<file path="config.mk">
export PLATFORM = ihp-sg13g2
export DESIGN_NAME = vga_timing_gen_flat
export DESIGN_NICKNAME = d
export VERILOG_FILES = /design/src/rtl/vga_timing_gen_if.sv /design/src/rtl/vga_timing_gen.sv /design/src/flat_wrapper.sv
export SDC_FILE = /design/constraint.sdc
export NUM_CORES = 1
export LEC_CHECK = 0
export ABC_AREA = 1
export BUFFER_PORTS_ARGS = -buffer_cell sg13g2_buf_2
export CORE_ASPECT_RATIO = 1.2
export CORE_MARGIN = 20
export CORE_UTILIZATION = 40
export DETAILED_ROUTE_END_ITERATION = 8
export HOLD_SLACK_MARGIN = 0.08
export PLACE_DENSITY = 0.58
export SLEW_MARGIN = 40
export SYNTH_ARGS = -nofsm -noshare
export SYNTH_HDL_FRONTEND = slang
export SYNTH_SLANG_ARGS = --single-unit
</file>
<file path="constraint.sdc">
create_clock -name clk -period 4.19 [get_ports clk]
set_clock_uncertainty 0.2 [all_clocks]
set_input_delay 0.2095 -clock clk [delete_from_list [all_inputs] [get_ports clk]]
set_output_delay 0.2095 -clock clk [all_outputs]
set_load 0.02 [all_outputs]
</file>
<file path="src/rtl/vga_timing_gen_if.sv">
`default_nettype none
// ============================================================================
// Module      : vga_timing_gen_if
// Description : Pixel-coordinate bus between the VGA timing source and its
//               consumers (pixel renderer, monitor output stage).
//               master : driven by vga_timing_gen
//               slave  : observed by consumers
// Signals     : x, y        16-bit scan position
//               hsync/vsync sync strobes (level SYNC_POL while asserted)
//               video_on    inside active window
//               pix_en      counters advance at the next clk edge
//               line_start  1-clk pulse on first cycle of a new line
//               frame_start 1-clk pulse on first cycle of a new frame
// Revision    : 1.0 - initial release
// ============================================================================
interface vga_timing_gen_if;
   logic [15:0] x;
   logic [15:0] y;
   logic        hsync;
   logic        vsync;
   logic        video_on;
   logic        pix_en;
   logic        line_start;
   logic        frame_start;

   modport master (
      output x, y, hsync, vsync, video_on, pix_en, line_start, frame_start
   );

   modport slave (
      input  x, y, hsync, vsync, video_on, pix_en, line_start, frame_start
   );
endinterface
`default_nettype wire

</file>
<file path="src/rtl/vga_timing_gen.sv">
`default_nettype none
// ============================================================================
// Module      : vga_timing_gen
// Description : VGA scan-position and sync generator. One coordinate space per
//               axis: sync pulse from count 0, then back porch, active, front
//               porch. Every output is a flop; sync/video_on are decoded from
//               the next-state counters so they line up with the x/y shown.
// Ports       : clk    - system clock
//               reset  - synchronous, active-low
//               vga_o  - vga_timing_gen_if.master (x, y, hsync, vsync,
//                        video_on, pix_en, line_start, frame_start)
// Options     : VGA_CLKDIV_EN - pixel clock is clk/2 (pix_en toggles every
//               clk, resets to 0). Undefined: pix_en is constantly 1.
// Revision    : 1.0 - initial release
// ============================================================================
module vga_timing_gen #(
   parameter int unsigned H_TOTAL   = 800,
   parameter int unsigned H_SYNC    = 96,
   parameter int unsigned H_ACT_BEG = 144,
   parameter int unsigned H_ACTIVE  = 640,
   parameter int unsigned V_TOTAL   = 525,
   parameter int unsigned V_SYNC    = 2,
   parameter int unsigned V_ACT_BEG = 35,
   parameter int unsigned V_ACTIVE  = 480,
   parameter logic        SYNC_POL  = 1'b0
) (
   input  wire logic         clk,
   input  wire logic         reset,
   vga_timing_gen_if.master  vga_o
);

   localparam logic [15:0] H_LAST  = 16'(H_TOTAL - 1);
   localparam logic [15:0] V_LAST  = 16'(V_TOTAL - 1);
   localparam logic [15:0] H_SW    = 16'(H_SYNC);
   localparam logic [15:0] V_SW    = 16'(V_SYNC);
   localparam logic [15:0] H_AB    = 16'(H_ACT_BEG);
   localparam logic [15:0] H_AE    = 16'(H_ACT_BEG + H_ACTIVE);
   localparam logic [15:0] V_AB    = 16'(V_ACT_BEG);
   localparam logic [15:0] V_AE    = 16'(V_ACT_BEG + V_ACTIVE);

   logic [15:0] x_q, x_d;
   logic [15:0] y_q, y_d;
   logic        hsync_q, hsync_d;
   logic        vsync_q, vsync_d;
   logic        video_on_q, video_on_d;
   logic        pix_en_q, pix_en_d;
   logic        line_start_q, line_start_d;
   logic        frame_start_q, frame_start_d;

`ifdef VGA_CLKDIV_EN
   // Toggle flop divides clk by two; first high cycle is the 2nd after reset.
   localparam logic PIX_EN_RST = 1'b0;
   assign pix_en_d = ~pix_en_q;
`else
   localparam logic PIX_EN_RST = 1'b1;
   assign pix_en_d = 1'b1;
`endif

   always_comb begin
      x_d           = x_q;
      y_d           = y_q;
      line_start_d  = 1'b0;
      frame_start_d = 1'b0;

      // Pulses are raised only on the advancing edge, so with the divider
      // enabled they last one clk even though x is held for two.
      if (pix_en_q) begin
         if (x_q == H_LAST) begin
            x_d          = 16'd0;
            line_start_d = 1'b1;
            if (y_q == V_LAST) begin
               y_d           = 16'd0;
               frame_start_d = 1'b1;
            end else begin
               y_d = y_q + 16'd1;
            end
         end else begin
            x_d = x_q + 16'd1;
         end
      end

      // Decode from next-state counters: zero latency relative to x/y.
      hsync_d    = (x_d < H_SW) ? SYNC_POL : ~SYNC_POL;
      vsync_d    = (y_d < V_SW) ? SYNC_POL : ~SYNC_POL;
      video_on_d = (x_d >= H_AB) && (x_d < H_AE) && (y_d >= V_AB) && (y_d < V_AE);
   end

   always_ff @(posedge clk) begin
      if (!reset) begin
         x_q           <= 16'd0;
         y_q           <= 16'd0;
         hsync_q       <= SYNC_POL;
         vsync_q       <= SYNC_POL;
         video_on_q    <= 1'b0;
         pix_en_q      <= PIX_EN_RST;
         line_start_q  <= 1'b0;
         frame_start_q <= 1'b0;
      end else begin
         x_q           <= x_d;
         y_q           <= y_d;
         hsync_q       <= hsync_d;
         vsync_q       <= vsync_d;
         video_on_q    <= video_on_d;
         pix_en_q      <= pix_en_d;
         line_start_q  <= line_start_d;
         frame_start_q <= frame_start_d;
      end
   end

   assign vga_o.x           = x_q;
   assign vga_o.y           = y_q;
   assign vga_o.hsync       = hsync_q;
   assign vga_o.vsync       = vsync_q;
   assign vga_o.video_on    = video_on_q;
   assign vga_o.pix_en      = pix_en_q;
   assign vga_o.line_start  = line_start_q;
   assign vga_o.frame_start = frame_start_q;

endmodule
`default_nettype wire

</file>
<file path="src/flat_wrapper.sv">
// flat-port wrapper written by rule: the top's interface ports become plain ports
module vga_timing_gen_flat 
#(
   parameter int unsigned H_TOTAL   = 800,
   parameter int unsigned H_SYNC    = 96,
   parameter int unsigned H_ACT_BEG = 144,
   parameter int unsigned H_ACTIVE  = 640,
   parameter int unsigned V_TOTAL   = 525,
   parameter int unsigned V_SYNC    = 2,
   parameter int unsigned V_ACT_BEG = 35,
   parameter int unsigned V_ACTIVE  = 480,
   parameter logic        SYNC_POL  = 1'b0
)
  (clk, reset, vga_o_x, vga_o_y, vga_o_hsync, vga_o_vsync, vga_o_video_on, vga_o_pix_en, vga_o_line_start, vga_o_frame_start);
  vga_timing_gen_if vga_o_i ();
  input  wire logic clk;
  input  wire logic reset;
  output wire logic [$bits(vga_o_i.x)-1:0] vga_o_x;
  output wire logic [$bits(vga_o_i.y)-1:0] vga_o_y;
  output wire logic [$bits(vga_o_i.hsync)-1:0] vga_o_hsync;
  output wire logic [$bits(vga_o_i.vsync)-1:0] vga_o_vsync;
  output wire logic [$bits(vga_o_i.video_on)-1:0] vga_o_video_on;
  output wire logic [$bits(vga_o_i.pix_en)-1:0] vga_o_pix_en;
  output wire logic [$bits(vga_o_i.line_start)-1:0] vga_o_line_start;
  output wire logic [$bits(vga_o_i.frame_start)-1:0] vga_o_frame_start;
  assign vga_o_x = vga_o_i.x;
  assign vga_o_y = vga_o_i.y;
  assign vga_o_hsync = vga_o_i.hsync;
  assign vga_o_vsync = vga_o_i.vsync;
  assign vga_o_video_on = vga_o_i.video_on;
  assign vga_o_pix_en = vga_o_i.pix_en;
  assign vga_o_line_start = vga_o_i.line_start;
  assign vga_o_frame_start = vga_o_i.frame_start;
  vga_timing_gen #(.H_TOTAL(H_TOTAL), .H_SYNC(H_SYNC), .H_ACT_BEG(H_ACT_BEG), .H_ACTIVE(H_ACTIVE), .V_TOTAL(V_TOTAL), .V_SYNC(V_SYNC), .V_ACT_BEG(V_ACT_BEG), .V_ACTIVE(V_ACTIVE), .SYNC_POL(SYNC_POL)) u_core (.clk(clk), .reset(reset), .vga_o(vga_o_i));
endmodule
</file>
==> key figures, run 1 <==
Outcome
  • Status: finished clean

Critical path
  • Crit-path max cell delay: 280 ps
  • CP startpoint kind: flip-flop
  • Slowest-stage cell, CP: nand4_1
  • Crit path required time: 4100 ps
  • Setup CP Type: reg -> reg
  • Worst Path Max Fanout: 6
  • Worst Path Arrival: 2300 ps
  • Nature of the critical path endpoint: flip-flop
  • CP cell instances: nand2_2 > nor2b_2 > nand3_1 > nor3_2 > nand4_1 > nor3_2 > nand3_1 > nor2_2 > nand2_2 > nand2_2 > and2_1 > nand3_1 > nor3_1 > nor2b_1

GRT
  • Maximum number of pins on one net before global-route repair: 9
  • GRT Total Usage: 5.54%
  • Number of global-route vias before repair: 1,785
  • Total gr overflow: 0
  • Antenna violations before repair: 0
  • Global-route wire length before repair: 11,100 µm

Detailed routing
  • Final wirelength: 7170 µm
  • Routed WL per cell: 20.3 µm
  • Routed Antenna Nets: 0
  • Avg Vias per Cell: 5.14
  • DRC viols: 0
  • Iteration-0 DRC Markers: 103
  • Vias: 1,818
  • DR pass1 iterations: 4

STA
  • Setup-failing EPs final: 0
  • Final Critical Period: 2390 ps
  • Final period utilization: 57.0%
  • Least-Margin Pin Slew: 281 ps
  • Final Max Slew Viols: 0
  • Unrepaired setup endpoints after global routing: no
  • Final setup TNS: 0 ps
  • Final Hold Vio Count: 0
  • Worst rel slew slack: 88.8%
  • Worst hold margin: 102 ps
  • Max-fanout violation count: 0
  • Max Clk Rate: 419 MHz

Clock tree
  • CTS Buf Count: 9
  • Post-CTS sizing: 0
  • CTS max path bufs: 2
  • CTS tree: done
  • CTS Root Cell: buf_4
  • Reg clk slew, reported paths: 40 ps
  • H-tree depth: 3
  • Clock Latency Late Sink: 230 ps
  • CTS Sinks: 37

Final layout
  • NumNets Final: 355
  • Filler cells: 572
  • Fraction of layout cells with a size suffix above 1: 16.7%
  • Layout area overhead: 20.8%
  • N_diodes: 0

Floorplanning
  • Core area: 0.00896 mm²
  • Die W: 128 µm
  • # Taps: 0
  • IO Count: 40
  • Row Count: 27
  • Die area: 0.0187 mm²
  • Die Ht: 146 µm
  • Initial core utilization: 41.6%

Logic synthesis
  • Cells after Synth: 266
  • Yosys cell types: 25
  • Synthesized flop and latch total: 37
  • Cell area after synthesis: 0.00373 mm²
  • Seq/Total Area, Yosys: 48.6%
  • YS warnings: 1
  • Syn avg cell area: 14.0 µm²

Place
  • IO Port Bufs: 38
  • Post-DP HPWL: 5880 µm
  • GPL Wtd Cong: 0.477

Pwr
  • Power Density: 146 mW/mm²
  • Peak VDD IR: 1.01 mV
  • Leakage: 290 nW

Worst hold path
  • Hold Path Class: reg -> reg

Job
  • Max-cap viol count: 0
where the power goes:
group | switching (mW) | internal, mW | total [mW]
registers | 0.00104 | 0.479 | 0.480
logic | 0.0100 | 0.00359 | 0.0136
clock network | 0.0841 | 0.0808 | 0.165
stage by stage:
| step | instances | util [%] | power, mW | instance area [µm²] | setup slack, ps |
|---|---|---|---|---|---|
| global placement | 341 | 48.4 | 0.499 | 4340 | 1820 |
| detailed placement | 341 | 48.4 | 0.499 | 4340 | 1810 |
| finish | 354 | 50.2 | 0.659 | 4500 | 1800 |
| global route | 354 | 50.2 | 0.683 | 4500 | 1600 |
| CTS | 354 | 50.2 | 0.666 | 4500 | 1800 |
| floorplan | 303 | - | 0.495 | 4000 | 2090 |
metal layers:
metal	global-route usage [%]	vias up	wire [µm]	share of wire, %
Metal3	8.15	28	2800	39
Metal5	0	-	0	0
Metal1	-	1018	-	-
Metal4	0	0	102	1.4
Metal2	14.7	772	4270	59
flip-flops by register name, indices dropped and copies added, names as in the netlist:
register	count
u_core.vga_o.vsync	1
u_core.vga_o.hsync	1
u_core.vga_o.y	16
u_core.vga_o.video_on	1
u_core.vga_o.line_start	1
u_core.vga_o.frame_start	1
u_core.vga_o.x	16
critical path, delay by kind of cell, from the launching register on:
family / cells / cell delay (ps)
DFF: 1 / 210
and+or+nand+nor: 14 / 1860
cells in the final DEF (no fill, tap or decap):
cell type      netlist  final
a21oi_1              6      6
a21oi_2              1      1
and2_1              12     12
and3_1               1      1
buf_1                4      4
buf_2                0     38
buf_4                0      9
dfrbpq_1            37     37
dlygate4sd3_1        0      1
inv_1               31     34
nand2_1             47     47
nand2_2              4      4
nand2b_1             4      4
nand3_1             17     17
nand4_1             11     11
nor2_1              49     49
nor2_2               3      3
nor2b_1              4      4
nor2b_2              1      1
nor3_1              14     14
nor3_2               2      2
nor4_1               3      3
nor4_2               1      1
o21ai_1              2      2
or2_1                1      1
tiehi                1     38
xnor2_1              9      9
xor2_1               1      1
what timing repair did:
item	4_1_cts	5_1_grt
setup buffers	0	0
endpoints found under the hold margin	4	0
hold buffers	1	0
cell type report:
type	instances	area (µm²)	share of cell area, %
Multi-Input combinational cell	193	1710	38.0
Sequential cell	37	1810	40.2
Clock inverter	3	16.3	0.363
Tie cell	38	276	6.12
Timing Repair Buffer	43	390	8.66
Inverter	31	169	3.75
Clock buffer	9	131	2.90
kinds of logic after synthesis:
family                 count (synthesis)  synth area share [%]
AO/OA/AOI/OAI                          9                  2.34
flip-flops                            37                  48.6
buffers and inverters                 35                  5.31
AND/OR/NAND/NOR                      174                  39.6
other                                  1                 0.195
XOR/XNOR                              10                  3.89
Yosys cell counts:
cell       n  area [µm²]
and3_1     1        12.7
nand2_2    4        43.5
nand3_1   17         154
o21ai_1    2        18.1
a21oi_2    1        14.5
nor3_1    14         127
dfrbpq_1  37        1810
inv_1     31         169
nand4_1   11         120
xor2_1     1        14.5
nor4_2     1        21.8
nor2b_2    1        12.7
nand2_1   47         341
nor2b_1    4        36.3
nand2b_1   4        36.3
nor3_2     2        32.7
tiehi      1        7.26
nor4_1     3        32.7
xnor2_1    9         131
nor2_2     3        32.7
or2_1      1        9.07
buf_1      4        29.0
a21oi_1    6        54.4
nor2_1    49         356
and2_1    12         109
worst paths after layout:
check | start | endpoint | slack (ps) | depth (start not counted)
worst max-delay path | u_core.vga_o.x[0] | u_core.vga_o.vsync | 1800 | 14
worst min-delay path | u_core.vga_o.x[0] | u_core.vga_o.x[0] | 100 | 1
worst max register to register | u_core.vga_o.x[0] | u_core.vga_o.vsync | 1800 | 14
worst min register to register | u_core.vga_o.x[0] | u_core.vga_o.x[0] | 100 | 1
No activity file was read; power rests on OpenSTA's default activity.
==> run 2, diff against run 1 <==
- PLACE_DENSITY: 0.58 -> 0.6
- clock period: 4.19 -> 2.18 ns (I/O delays scaled with it)
==> run 2 against run 1 <==
Effect of this change: global-route usage is 0.15 points lower; sequential power up 93%; design area is 4.4% higher; critical path type unchanged; largest cell class unchanged.
==> key figures, run 2 (same netlist as run 1, synthesis figures left out) <==
GRT
  • Antenna violations before repair: 0 (unchanged)
  • Total gr overflow: 0 (unchanged)
  • Maximum number of pins on one net before global-route repair: 9 (unchanged)
  • Number of global-route vias before repair: 1,807 (was 1,785)
  • Global-route wire length before repair: 11,100 µm (about the same)
  • GRT Total Usage: 5.39% (was 5.54%)

Detailed routing
  • DRC viols: 0 (unchanged)
  • Routed WL per cell: 19.2 µm (was 20.3 µm)
  • Final wirelength: 7170 µm (unchanged)
  • Routed Antenna Nets: 0 (unchanged)
  • Avg Vias per Cell: 4.95 (was 5.14)
  • Metal2 Routed Length: 4180 µm (was 4270 µm)
  • Iteration-0 DRC Markers: 75 (was 103)
  • Wire length on Metal4: 136 µm (was 102 µm)
  • Vias: 1,846 (was 1,818)
  • DR WL Metal3: 2830 µm (was 2800 µm)
  • DR pass1 iterations: 4 (unchanged)

Critical path
  • Worst Setup SP: u_core.vga_o.x[0] (unchanged)
  • CP delay by family, top: simple AND/OR/NAND/NOR gates (unchanged)
  • Crit-path max cell delay: 200 ps (was 280 ps)
  • Slowest-stage cell, CP: dfrbpq_2 (was nand4_1)
  • CP startpoint kind: flip-flop (unchanged)
  • Worst Path Max Fanout: 6 (unchanged)
  • Worst r2r src: u_core.vga_o.x[0] (unchanged)
  • Nature of the critical path endpoint: flip-flop (unchanged)
  • Last element of the critical path: u_core.vga_o.vsync (unchanged)
  • Bufs and invs on worst path: 2 (was 0)
  • Setup CP Type: reg -> reg (unchanged)
  • CP cell instances: nand2_2 > nor2b_2 > nand3_1 > buf_4 > nor3_2 > nand4_1 > buf_2 > nor3_2 > nand3_1 > nor2_2 > nand2_2 > nand2_2 > and2_1 > nand3_1 > nor3_1 > nor2b_1 (was nand2_2 > nor2b_2 > nand3_1 > nor3_2 > nand4_1 > nor3_2 > nand3_1 > nor2_2 > nand2_2 > nand2_2 > and2_1 > nand3_1 > nor3_1 > nor2b_1)
  • R2r endpoint: u_core.vga_o.vsync (unchanged)
  • Crit. path cell count: 16 (was 14)
  • Crit path required time: 2090 ps (was 4100 ps)
  • Worst R2R Setup Slack: 120 ps (was 1800 ps)
  • Worst Path Arrival: 1960 ps (was 2300 ps)
  • Worst-case reg-to-reg path depth: 16 (was 14)

Final layout
  • Commonest non-fill, non-tap cell in the layout: nor2_1 (unchanged)
  • Layout area overhead: 26.1% (was 20.8%)
  • Fraction of layout cells with a size suffix above 1: 19.8% (was 16.7%)
  • Commonest cells after routing, fill and taps aside: 46 x nor2_1, 43 x nand2_1, 39 x buf_2 (was 49 x nor2_1, 47 x nand2_1, 38 x tiehi, 38 x buf_2, 37 x dfrbpq_1)
  • Multi-input logic area: 0.00175 mm² (was 0.00171 mm²)
  • Post-route cell area: 0.00470 mm² (was 0.00450 mm²)
  • NumNets Final: 374 (was 355)
  • N_diodes: 0 (unchanged)
  • Storage cell area: 0.00182 mm² (was 0.00181 mm²)
  • Filler cells: 570 (was 572)
  • Final non-filler cell total: 373 (was 354)

Place
  • Placed insts: 348 (was 341)
  • GPL Wtd Cong: 0.474 (was 0.477)
  • IO Port Bufs: 38 (unchanged)
  • Post-DP HPWL: 5850 µm (was 5880 µm)
  • Post-placement cell area: 0.00439 mm² (was 0.00434 mm²)

STA
  • Max Clk Rate: 486 MHz (was 419 MHz)
  • Setup-failing EPs final: 0 (unchanged)
  • Max-fanout violation count: 0 (unchanged)
  • Final Hold Vio Count: 0 (unchanged)
  • Final Critical Period: 2060 ps (was 2390 ps)
  • Final Max Slew Viols: 0 (unchanged)
  • Worst rel slew slack: 92.0% (was 88.8%)
  • Least-Margin Pin Slew: 201 ps (was 281 ps)
  • Final period utilization: 94.3% (was 57.0%)
  • Unrepaired setup endpoints after global routing: yes (was no)

Floorplanning
  • Die area: 0.0187 mm² (unchanged)
  • Die W: 128 µm (unchanged)
  • # Taps: 0 (unchanged)
  • Initial core utilization: 41.6% (unchanged)
  • Core area: 0.00896 mm² (unchanged)
  • Row Count: 27 (unchanged)
  • Die Ht: 146 µm (unchanged)
  • IO Count: 40 (unchanged)

Clock tree
  • CTS max path bufs: 2 (unchanged)
  • H-tree depth: 3 (unchanged)
  • CTS tree: done (unchanged)
  • CTS Root Cell: buf_4 (unchanged)
  • Reg clk slew, reported paths: 40 ps (about the same)
  • CTS Buf Count: 9 (unchanged)
  • CTS Sinks: 37 (unchanged)
  • Clock Latency Late Sink: 220 ps (was 230 ps)

Outcome
  • Status: finished clean (unchanged)

Pwr
  • Peak VDD IR: 2.89 mV (was 1.01 mV)
  • Leakage: 276 nW (was 290 nW)
  • Power Density: 268 mW/mm² (was 146 mW/mm²)

Worst hold path
  • Hold Path Class: reg -> reg (unchanged)
  • Hold Path Depth: 2 (was 1)

Job
  • Max-cap viol count: 0 (unchanged)
==> run 2: changes by cell type in the layout (fill, tap and decap cells not counted), sizes merged <==
cell | before | now
buf | 51 | 70
==> run 2: area by class of cell <==
type / instances / share of cell area, %
inverter: 31 / 3.59
multi-input combinational: 193 / 37.3
tie: 38 / 5.87
clock buffer: 9 / 2.78
timing repair buffer: 62 / 11.4
clock inverter: 3 / 0.347
sequential: 37 / 38.7
==> run 2: stage by stage <==
step,setup TNS [ps],setup WS (ps),power [mW],hold slack (ps),util (%)
CTS,0,6.37,1.27,119,50.8
global route,-75.6,-51.0,1.31,157,52.4
global placement,0,65.7,0.958,83.7,49.0
detailed placement,0,28.0,0.958,104,49.0
finish,0,124,1.26,131,52.4
floorplan,0,80.8,0.951,101,-
==> run 2: where the power goes <==
group	switching, mW	internal (mW)
Sequential	0.00207	0.921
Clock	0.155	0.155
Combinational	0.0196	0.00726
==> run 2: timing repair <==
action	CTS	global route
setup buffers	0	12
gates resized for setup	0	14
hold buffers	1	0
endpoints found under the hold margin	8	0
setup endpoints to repair	0	4
==> run 2: worst min-delay path, delay by kind of cell, from the launching register on <==
family        cells  cell delay (ps)
flops             1              190
simple gates      2              110
==> run 2: how the worst min path moves through the flow <==
stage / startpoint / end / slack, ps
3_5_place_dp: reset / u_core.vga_o.x[3] / 100
4_1_cts: u_core.vga_o.x[0] / u_core.vga_o.x[0] / 120
5_1_grt: u_core.vga_o.x[2] / u_core.vga_o.x[2] / 160
2_1_floorplan: u_core.vga_o.frame_start / vga_o_frame_start / 100
3_3_place_gp: u_core.vga_o.x[0] / u_core.vga_o.x[0] / 80
6_report: u_core.vga_o.x[2] / u_core.vga_o.x[2] / 130
==> run 2: metal layers <==
layer,up-vias,part of all wire (%),GRT usage (%)
Metal1,1057,-,-
Metal3,26,40,7.93
Metal2,761,58,14.3
Metal4,2,1.9,0
Metal5,-,0.28,0
==> run 3, diff against run 2 <==
- CORE_UTILIZATION: 40 -> 50
- PLACE_DENSITY: 0.6 -> unset
- PLACE_DENSITY_LB_ADDON: unset -> 0.3
==> run 3 against run 2 <==
Effect of this change: design area is the same; core utilization rose by 14 points; register-to-register slack about the same; critical path depth shrank 1.
==> key figures, run 3 (same netlist as run 1, synthesis figures left out) <==
Outcome
  • Status: finished clean (unchanged)

Job
  • Max-cap viol count: 0 (unchanged)

STA
  • Worst rel slew slack: 92.0% (about the same)
  • Worst hold margin: 97.7 ps (was 131 ps)
  • Final setup TNS: 0 ps (unchanged)
  • Final Critical Period: 2050 ps (was 2060 ps)
  • Final WS setup: 133 ps (was 124 ps)
  • Max-fanout violation count: 0 (unchanged)
  • Setup-failing EPs final: 0 (unchanged)
  • Final Hold Vio Count: 0 (unchanged)
  • Final Max Slew Viols: 0 (unchanged)
  • Final period utilization: 93.9% (was 94.3%)
  • Max Clk Rate: 488 MHz (was 486 MHz)
  • Least-Margin Pin Slew: 201 ps (about the same)

Final layout
  • Final non-filler cell total: 372 (was 373)
  • N_diodes: 0 (unchanged)
  • Commonest cells after routing, fill and taps aside: 48 x nor2_1, 45 x nand2_1, 40 x buf_2 (was 46 x nor2_1, 43 x nand2_1, 39 x buf_2)
  • Filler cells: 378 (was 570)
  • Commonest non-fill, non-tap cell in the layout: nor2_1 (unchanged)
  • Layout area overhead: 26.1% (unchanged)
  • Core Util, Final: 66.2% (was 52.4%)
  • Fraction of layout cells with a size suffix above 1: 20.7% (was 19.8%)
  • Post-route cell area: 0.00470 mm² (unchanged)
  • NumNets Final: 373 (was 374)

Detailed routing
  • Iteration-0 DRC Markers: 193 (was 75)
  • Wire length on Metal4: 333 µm (was 136 µm)
  • Routed WL per cell: 19.5 µm (was 19.2 µm)
  • Vias: 1,916 (was 1,846)
  • Routed Antenna Nets: 0 (unchanged)
  • Metal2 Routed Length: 4200 µm (was 4180 µm)
  • Final wirelength: 7240 µm (was 7170 µm)
  • Avg Vias per Cell: 5.15 (was 4.95)
  • DR pass1 iterations: 4 (unchanged)
  • DR WL Metal3: 2700 µm (was 2830 µm)
  • DRC viols: 0 (unchanged)

Place
  • Post-placement cell area: 0.00439 mm² (about the same)
  • GPL Wtd Cong: 0.518 (was 0.474)
  • IO Port Bufs: 38 (unchanged)
  • Setup slack after placement: 43.8 ps (was 28.0 ps)
  • Post-DP HPWL: 5770 µm (was 5850 µm)
  • Placed insts: 348 (unchanged)

Clock tree
  • Reg clk slew, reported paths: 40 ps (about the same)
  • CTS Root Cell: buf_4 (unchanged)
  • CTS Sinks: 37 (unchanged)
  • CTS tree: done (unchanged)
  • Clock Latency Late Sink: 230 ps (was 220 ps)
  • CTS Buf Count: 9 (unchanged)
  • H-tree depth: 3 (unchanged)
  • CTS max path bufs: 2 (unchanged)

Worst hold path
  • Hold Path Class: reg -> reg (unchanged)

Pwr
  • Power Density: 268 mW/mm² (about the same)
  • Leakage: 170 nW (was 276 nW)
  • Total power: 1.26 mW (about the same)
  • Peak VDD IR: 8.40 mV (was 2.89 mV)

Critical path
  • Crit-path max cell delay: 210 ps (was 200 ps)
  • CP cell instances: nand2_2 > nor2b_2 > nand3_1 > buf_2 > nor2_2 > nand3_1 > nor4_2 > buf_1 > xnor2_1 > nand4_1 > nor2_1 > nor2b_1 > nand3_1 > nor2_1 > and2_1 (was nand2_2 > nor2b_2 > nand3_1 > buf_4 > nor3_2 > nand4_1 > buf_2 > nor3_2 > nand3_1 > nor2_2 > nand2_2 > nand2_2 > and2_1 > nand3_1 > nor3_1 > nor2b_1)
  • Crit path required time: 2090 ps (about the same)
  • Worst Path Arrival: 1960 ps (about the same)
  • Slowest-stage cell, CP: dfrbpq_2 (unchanged)
  • Worst Path Max Fanout: 5 (was 6)
  • Nature of the critical path endpoint: flip-flop (unchanged)
  • Most frequent CP cell: nand3_1
  • Setup CP Type: reg -> reg (unchanged)
  • CP startpoint kind: flip-flop (unchanged)

GRT
  • Global-route wire length before repair: 10,800 µm (was 11,100 µm)
  • GRT Total Usage: 6.32% (was 5.39%)
  • Total gr overflow: 0 (unchanged)
  • Antenna violations before repair: 0 (unchanged)
  • Maximum number of pins on one net before global-route repair: 9 (unchanged)
  • Number of global-route vias before repair: 1,752 (was 1,807)

Floorplanning
  • Core area: 0.00710 mm² (was 0.00896 mm²)
  • Die area: 0.0160 mm² (was 0.0187 mm²)
  • IO Count: 40 (unchanged)
  • # Taps: 0 (unchanged)
  • Row Count: 24 (was 27)
  • Initial core utilization: 52.5% (was 41.6%)
  • Die W: 119 µm (was 128 µm)
  • Die Ht: 135 µm (was 146 µm)
[run 3: changes by cell type in the layout (fill, tap and decap cells not counted), sizes merged]
| cell | previous run | this run |
|---|---|---|
| buf | 70 | 69 |
[run 3: area by class of cell]
type | count | area (µm²) | share of cell area [%]
Clock buffer | 9 | 131 | 2.78
Timing Repair Buffer | 61 | 524 | 11.2
Clock inverter | 3 | 16.3 | 0.347
Inverter | 31 | 169 | 3.59
Tie cell | 38 | 276 | 5.87
Sequential cell | 37 | 1830 | 38.8
Multi-Input combinational cell | 193 | 1760 | 37.4
[run 3: final timing paths]
kind	from	endpoint	slack (ps)	cells after the start
max	u_core.vga_o.x[0]	u_core.vga_o.video_on	130	15
min reg2reg	u_core.vga_o.x[0]	u_core.vga_o.x[0]	100	1
min	u_core.vga_o.x[0]	u_core.vga_o.x[0]	100	1
max reg2reg	u_core.vga_o.x[0]	u_core.vga_o.video_on	130	15
[run 3: critical path, delay by kind of cell (launching register included)]
family        cells  cell delay, ps
xor+xnor          1             120
buf+inv           2             220
flops             1             210
simple gates     12            1190
[run 3: per-layer routing]
metal	part of all wire (%)	track usage, %	up-vias
Metal5	0	0	-
Metal4	4.6	0	0
Metal3	37	8.29	55
Metal2	58	18.4	808
Metal1	-	-	1053
[run 3: power breakdown]
group          total [mW]  internal [mW]  switching (mW)
Combinational      0.0276        0.00723          0.0203
Clock               0.309          0.155           0.154
Sequential          0.924          0.922         0.00228
[run 3: what timing repair did]
action	in CTS	in global routing
hold endpoints to repair	11	0
resized for setup	0	18
setup buffers	0	11
hold buffers	1	0
setup endpoints to repair	0	3
